--- src/rtl/cpu_pkg.sv ---
// Shared constants, register-index type and write-strobe helpers for the
// TTL16 register file.
package cpu_pkg;

  localparam int WIDTH = 16;
  localparam int DEPTH = 16;
  localparam int AW    = 4;

  typedef logic [AW-1:0] addr_t;

  // Exactly one strobe bit set.
  function automatic logic is_onehot16(input logic [15:0] v);
    return (v != 16'd0) && ((v & (v - 16'd1)) == 16'd0);
  endfunction

  function automatic logic popcount_gt1(input logic [15:0] v);
    int unsigned cnt;
    cnt = 0;
    for (int i = 0; i < 16; i++) begin
      cnt += 32'(v[i]);
    end
    return cnt > 1;
  endfunction

endpackage

--- src/rtl/reg_read_port.sv ---
// Registered read port with same-edge write bypass; a multi-hot strobe
// never bypasses.
module reg_read_port
  import cpu_pkg::*;
(
  input  logic             i_clk,
  input  logic             i_rst_n,
  input  logic [WIDTH-1:0] i_regs [DEPTH],
  input  addr_t            i_addr,
  input  logic [DEPTH-1:0] i_we,
  input  logic [WIDTH-1:0] i_d,
  output logic [WIDTH-1:0] o_q
);

  logic             w_hit;
  logic [WIDTH-1:0] r_q;

  assign w_hit = is_onehot16(i_we) && i_we[i_addr];

  always_ff @(posedge i_clk) begin
    if (!i_rst_n) begin
      r_q <= '0;
    end else begin
      r_q <= w_hit ? i_d : i_regs[i_addr];
    end
  end

  assign o_q = r_q;

endmodule

--- src/rtl/reg_file_16x16.sv ---
// Sixteen 16-bit registers fed by one-hot write strobes, with two registered
// bypassing read ports and a sticky flag for illegal multi-hot strobes.
module reg_file_16x16
  import cpu_pkg::*;
(
  input  logic             i_clk,
  input  logic             i_rst_n,
  input  logic [DEPTH-1:0] i_we,
  input  logic [WIDTH-1:0] i_d,
  input  addr_t            i_ra,
  input  addr_t            i_rb,
  input  logic             i_clr_err,
  output logic [WIDTH-1:0] o_qa,
  output logic [WIDTH-1:0] o_qb,
  output logic             o_err
);

  logic [WIDTH-1:0] r_regs [DEPTH];
  logic             r_err;
  logic             w_legal;
  logic             w_multi;

  assign w_legal = is_onehot16(i_we);
  assign w_multi = popcount_gt1(i_we);

  always_ff @(posedge i_clk) begin
    for (int i = 0; i < DEPTH; i++) begin
      if (!i_rst_n) begin
        r_regs[i] <= '0;
      end else if (w_legal && i_we[i]) begin
        r_regs[i] <= i_d;
      end
    end
  end

  // Set has priority over clear.
  always_ff @(posedge i_clk) begin
    if (!i_rst_n) begin
      r_err <= 1'b0;
    end else if (w_multi) begin
      r_err <= 1'b1;
    end else if (i_clr_err) begin
      r_err <= 1'b0;
    end
  end

  assign o_err = r_err;

  reg_read_port u_port_a (
    .i_clk   (i_clk),
    .i_rst_n (i_rst_n),
    .i_regs  (r_regs),
    .i_addr  (i_ra),
    .i_we    (i_we),
    .i_d     (i_d),
    .o_q     (o_qa)
  );

  reg_read_port u_port_b (
    .i_clk   (i_clk),
    .i_rst_n (i_rst_n),
    .i_regs  (r_regs),
    .i_addr  (i_rb),
    .i_we    (i_we),
    .i_d     (i_d),
    .o_q     (o_qb)
  );

endmodule
--- config.mk ---
export PLATFORM = asap7
export DESIGN_NAME = reg_file_16x16
export DESIGN_NICKNAME = d
export VERILOG_FILES = /design/src/rtl/cpu_pkg.sv /design/src/rtl/reg_read_port.sv /design/src/rtl/reg_file_16x16.sv
export SDC_FILE = /design/constraint.sdc
export NUM_CORES = 1
export LEC_CHECK = 0
export ABC_AREA = 1
export BUFFER_PORTS_ARGS = -buffer_cell BUFx2_ASAP7_75t_R
export CAP_MARGIN = 20
export CORE_MARGIN = 1.5
export CORE_UTILIZATION = 55
export CORNER = BC
export CTS_CLUSTER_SIZE = 10
export DETAILED_ROUTE_END_ITERATION = 10
export HOLD_SLACK_MARGIN = 12.0
export PLACE_DENSITY_LB_ADDON = 0.05
export REMOVE_ABC_BUFFERS = 1
export SYNTH_ARGS = -nofsm -noshare
export SYNTH_HDL_FRONTEND = slang
export SYNTH_SLANG_ARGS = --single-unit
export TNS_END_PERCENT = 20
--- constraint.sdc ---
# times in ps, capacitances in fF
create_clock -name i_clk -period 250 [get_ports i_clk]
set_input_delay 50 -clock i_clk [delete_from_list [all_inputs] [get_ports i_clk]]
set_output_delay 50 -clock i_clk [all_outputs]
set_load 5 [all_outputs]
# Yosys cells after proc, flatten, opt, wreduce, memory -nomap -nowiden
# Index checks and enable logic that the tools add are counted.
# Widths: inputs -> output; s select.
[classes]
magnitude_cmp = 5
n_addsub = 16
reduce_logical = 22
mux = 14
n_bitwise = 3
[ops]
columns = ["operator", "n"]
rows = [
  ["$bmux 16 s4", 2],
  ["$mux 16", 6],
  ["$logic_and 1x1->1", 19],
  ["$add 15x1->16", 1],
  ["$and 16x16->16", 1],
  ["$gt 16x1->1 const B", 1],
  ["$logic_not 16->1", 1],
  ["$reduce_bool 16->1", 1],
  ["$sub 16x1->16 const B", 1],
  ["$add 14x1->15", 1],
  ["$add 13x1->14", 1],
  ["$add 12x1->13", 1],
  ["$add 11x1->12", 1],
  ["$add 10x1->11", 1],
  ["$add 9x1->10", 1],
  ["$ge 5x5->1 const B", 2],
  ["$lt 4x5->1 const B", 2],
  ["$not 4->5", 2],
  ["$add 8x1->9", 1],
  ["$add 7x1->8", 1],
  ["$bmux 1 s4", 2],
  ["$add 6x1->7", 1],
  ["$add 5x1->6", 1],
  ["$add 4x1->5", 1],
  ["5 further kinds", 8],
]
[totals]
out_inout_bits = 33
register_bits = 289

# Longest topological paths before layout
[logic_depth]
ltp_word = 17
depth_mapped = 13
ltp_nobuf = 10

# By module
# From an unflattened synthesis, not the netlist that was laid out.
[hier_totals]
cells_unflattened = 2799
hier_area_um2 = 350.518
[modules_own_cells]
columns = ["module", "seq_area_each_um2", "cells_each", "area_each_um2", "n_inst"]
rows = [
  ["reg_file_16x16", 74.941, 1523, 217.373, 1],
  ["reg_read_port", 4.666, 638, 66.572, 2],
]

# Worst setup path before layout
# Ideal clock, no wire load.
[synth_timing]
path_kind = "in2reg"
startpoint = "in i_we[11]"
endpoint = "reg u_port_b.r_q[10], in the netlist u_port_b.o_q[10]"
t_arrival_ps = 241.2
t_required_ps = 236.1
stages = 13
n_path_buf = 3
path_slack_ps = -5.1
path_cell_list = "BUFx4f -> NOR2x2 -> NAND2x2 -> NOR2x1 -> AOI21x1 -> NOR2x1 -> NAND2x1 -> NOR2x2 -> NAND2x2 -> BUFx6f -> BUFx4f -> OAI21x1 -> AOI21x1"
[synth_between]
elab_chain_cells = 6
elab_cells_between_ends = 9
classes_between = "1 x add/sub; 3 x mux; 1 x bitwise; 4 x reduce/logical"
[synth_lines]
columns = ["item", "line_no", "text"]
rows = [
  ["start: declaration", "reg_file_16x16.sv:8", "input logic [DEPTH-1:0] i_we,"],
  ["$sub 16x1->16", "cpu_pkg.sv:13", "return (v != 16'd0) && ((v & (v - 16'd1)) == 16'd0);"],
  ["$and 16x16->16", "cpu_pkg.sv:13", ""],
  ["$logic_not 16->1", "cpu_pkg.sv:13", ""],
  ["$logic_and 1x1->1", "cpu_pkg.sv:13", ""],
  ["$logic_and 1x1->1 *", "reg_read_port.sv:18", "assign w_hit = is_onehot16(i_we) && i_we[i_addr];"],
  ["$mux 16 *", "reg_read_port.sv:24", "r_q <= w_hit ? i_d : i_regs[i_addr];"],
  ["end signal: assignment", "reg_read_port.sv:24", ""],
  ["end: declaration", "reg_read_port.sv:16", "logic [WIDTH-1:0] r_q;"],
]
# Every way passes the cells marked *; elsewhere a longest branch is shown, timed or not. The select of a mux whose other input is x is not followed.
# A chain may end at the register's enable or synchronous reset.

# Worst setup path in the final report
[layout_timing]
startpoint = "in i_we[3]"
endpoint = "reg u_port_a.r_q[8], in the netlist u_port_a.o_q[8]"
[layout_between]
elab_chain_cells = 6
elab_cells_between_ends = 9
classes_between = "1 x add/sub; 3 x mux; 1 x bitwise; 4 x reduce/logical"
[layout_lines]
columns = ["item", "line_no"]
rows = [
  ["$sub 16x1->16", "cpu_pkg.sv:13"],
  ["$and 16x16->16", "cpu_pkg.sv:13"],
  ["$logic_not 16->1", "cpu_pkg.sv:13"],
  ["$logic_and 1x1->1", "cpu_pkg.sv:13"],
  ["$logic_and 1x1->1 *", "reg_read_port.sv:18"],
  ["$mux 16 *", "reg_read_port.sv:24"],
  ["end signal: assignment", "reg_read_port.sv:24"],
  ["end: declaration", "reg_read_port.sv:16"],
]
# Marked as above.

==> metrics.txt <==
DIE AREA=702 µm²; Yosys reg bits=~290; Fin. Hold Viols=0; FF+latch area=between 80 and 90 µm²; Post-Synthesis Cells=2492; RSZ-0062 raised after global routing=no; DRC Markers=0; Overall Global Routing Usage=0.151; Arr. time, crit path=272 ps; P_leak=209 nW; WL final=8.94 mm; Internal=3.35 mW; Crit path required time=302 ps; commonest cells after routing, fill and taps aside=AO21x1, OAI21x1, AOI21x1; Seq/Total Area, Yosys=0.277; clock slew at reported path FFs=between 8 and 9 ps; Clock Sinks=289; Final Total Pwr=4.68 mW; Crit Path Class=input pin to flip-flop; Post-synth ARST share=0; row cnt=86; final core utilization=0.602; CTS tree=done; worst slack at placement=-30.0 ps; TritonRoute pass-1 iters=5; post-CTS setup buffer count=0; Cell Area, Synth=304 µm²; share of cells above drive strength 1=0.188; VDD IR max=5.80 mV; # resized after CTS=0; placer congestion estimate=0.601; Synth Warn #=1; Die Wd=26.5 µm; PD cells=14300 nW/µm²; placed cells=2700; clock tree root driver cell=BUFx8; area growth from synthesis to layout=7.93%; Max clock buf depth=3; Net Sw Power=roughly 1.3 mW; cts hold-fix bufs=2; Top FF cell, synth=DFFHQNx1; vias in the first global route=approximately 21k; boundary pin count=76; antenna diode count=0; Num CTS Buffers=34; fmax=4540 MHz; multi-input combinational cell area=184 µm²; Final WS setup=between 20 and 30 ps; crit-path max FO=13; Critical Path Sink Type=flip-flop; max_slew headroom=0.582; DR WL/cell=3.26 µm; Worst-Margin Slew=134 ps; first-pass GRT wire length=13.0 mm; run status=finished clean; # setup viols final=0; clock share of power=0.428; die height=26.5 µm; final worst path period need=220 ps; buffers added on ports=75; Sw Share=0.285; WL M4=1.20 mm; fin crit share=0.880; Comb pwr share=0.191; Skew-Pair Late Insertion Delay=69 ps; Max Slew Vio Count=0; vias=approximately 24k; Worst Skew=5.41 ps; wl on M2=3.02 mm; DRT iter0 DRCs=around 460; Yosys cell types=23; detailed placement HPWL=5.93 mm; nets@finish=about 2.6k; Avg Cell Area, Syn=0.122 µm²; H-tree depth=2; most common cell after layout, fill and taps aside=AO21x1; M3 WL post-DR=4.48 mm; Starting Density=0.558; gr ovfl total=0; number of fill cells=between 3k and 4k; Core Area=544 µm²; final antenna-violating net count=0; Layout Cells excl Fill=2740; vias per inst=roughly 8.8; CP Launch Type=input pin; Hold WC Path Type=input pin to flip-flop; pin count of the biggest net entering global routing=48; MaxCap Viol Count=0; sequential power share=0.380
-- cell usage after synthesis (2+ instances only) --
cell type	number	area share
AO21x1	531	0.15
OAI21x1	316	0.12
AOI21x1	314	0.12
DFFHQNx1	289	0.28
INVx1	262	0.038
NAND3x1	243	0.13
BUFx2	184	0.044
OA21x2	65	0.022
AND3x1	56	0.016
BUFx3	49	0.014
AND2x2	41	0.012
NOR2x1	34	0.0098
BUFx6f	29	0.014
OAI22x1	24	0.012
NAND2x1	20	0.0058
BUFx4	11	0.0037
INVx2	6	0.0012
NAND2x2	6	0.0029
BUFx4f	3	0.0012
INVx3	3	0.00072
NOR2x2	3	0.0014
NOR3x1	2	0.0011
-- cell families after synthesis --
family          after synthesis  synth area share
buf+inv                     548             0.117
flops                       289             0.277
compound gates             1250             0.428
simple gates                405             0.177
-- sequential cells by signal (all words and copies together), names as in the netlist --
name / flops
u_port_a.o_q: 16
u_port_b.o_q: 16
o_err: 1
r_regs: 256
-- worst max-delay path: stages --
cell     delay, ps
BUFx2           13
NOR2x1          17
NAND2x2         21
INVx1           16
NAND2x1         15
OAI21x1         11
NAND2x2         17
NOR2x2          18
NAND2x2         16
BUFx6f          22
BUFx6f          22
OAI21x1         10
AOI21x1          9
-- worst paths after layout --
path	from	endpoint	slack (ps)	cells after the start
worst max-delay path	i_we[3]	u_port_a.o_q[8]	30	13
worst min-delay path	i_rst_n	r_regs[8]	17	4
worst max register to register	r_regs[153]	u_port_b.o_q[9]	101	7
worst min register to register	r_regs[20]	r_regs[20]	38	1
-- routing by layer --
layer | vias up | GRT usage | share of wire
M6 | 2 | 0 | 0.00056
M5 | 8 | 0.0257 | 0.025
M2 | 13500 | 0.343 | 0.34
M4 | 197 | 0.0384 | 0.13
M7 | - | 0.00104 | 0.00067
M3 | 1823 | 0.320 | 0.50
M1 | 8650 | - | -
-- per-stage QoR --
stage,cell area [µm²],hold WS (ps),setup TNS [ps]
2_1_floorplan,280,35.7,-233755
6_report,328,17.4,0
3_5_place_dp,316,37.1,-7181
4_1_cts,328,13.8,0
3_3_place_gp,316,36.8,-6562
5_1_grt,328,15.2,0
-- power by group through the flow --
stage / logic [mW] / clock network (mW) / registers [mW]
floorplan: 0.549 / 0 / 1.82
global placement: 0.880 / 0 / 1.82
detailed placement: 0.884 / 0 / 1.82
CTS: 0.886 / 2.01 / 1.78
global route: 0.917 / 2.06 / 1.78
finish: 0.894 / 2.00 / 1.78
-- area by class of cell --
type,count,share of cell area
clock buffers,38,0.0342
well taps,172,0.0153
repair buffers,315,0.0950
flip-flops and latches,289,0.257
inverters,271,0.0371
multi-input cells,1655,0.561
Note: power is estimated with default switching activity, not from simulation.
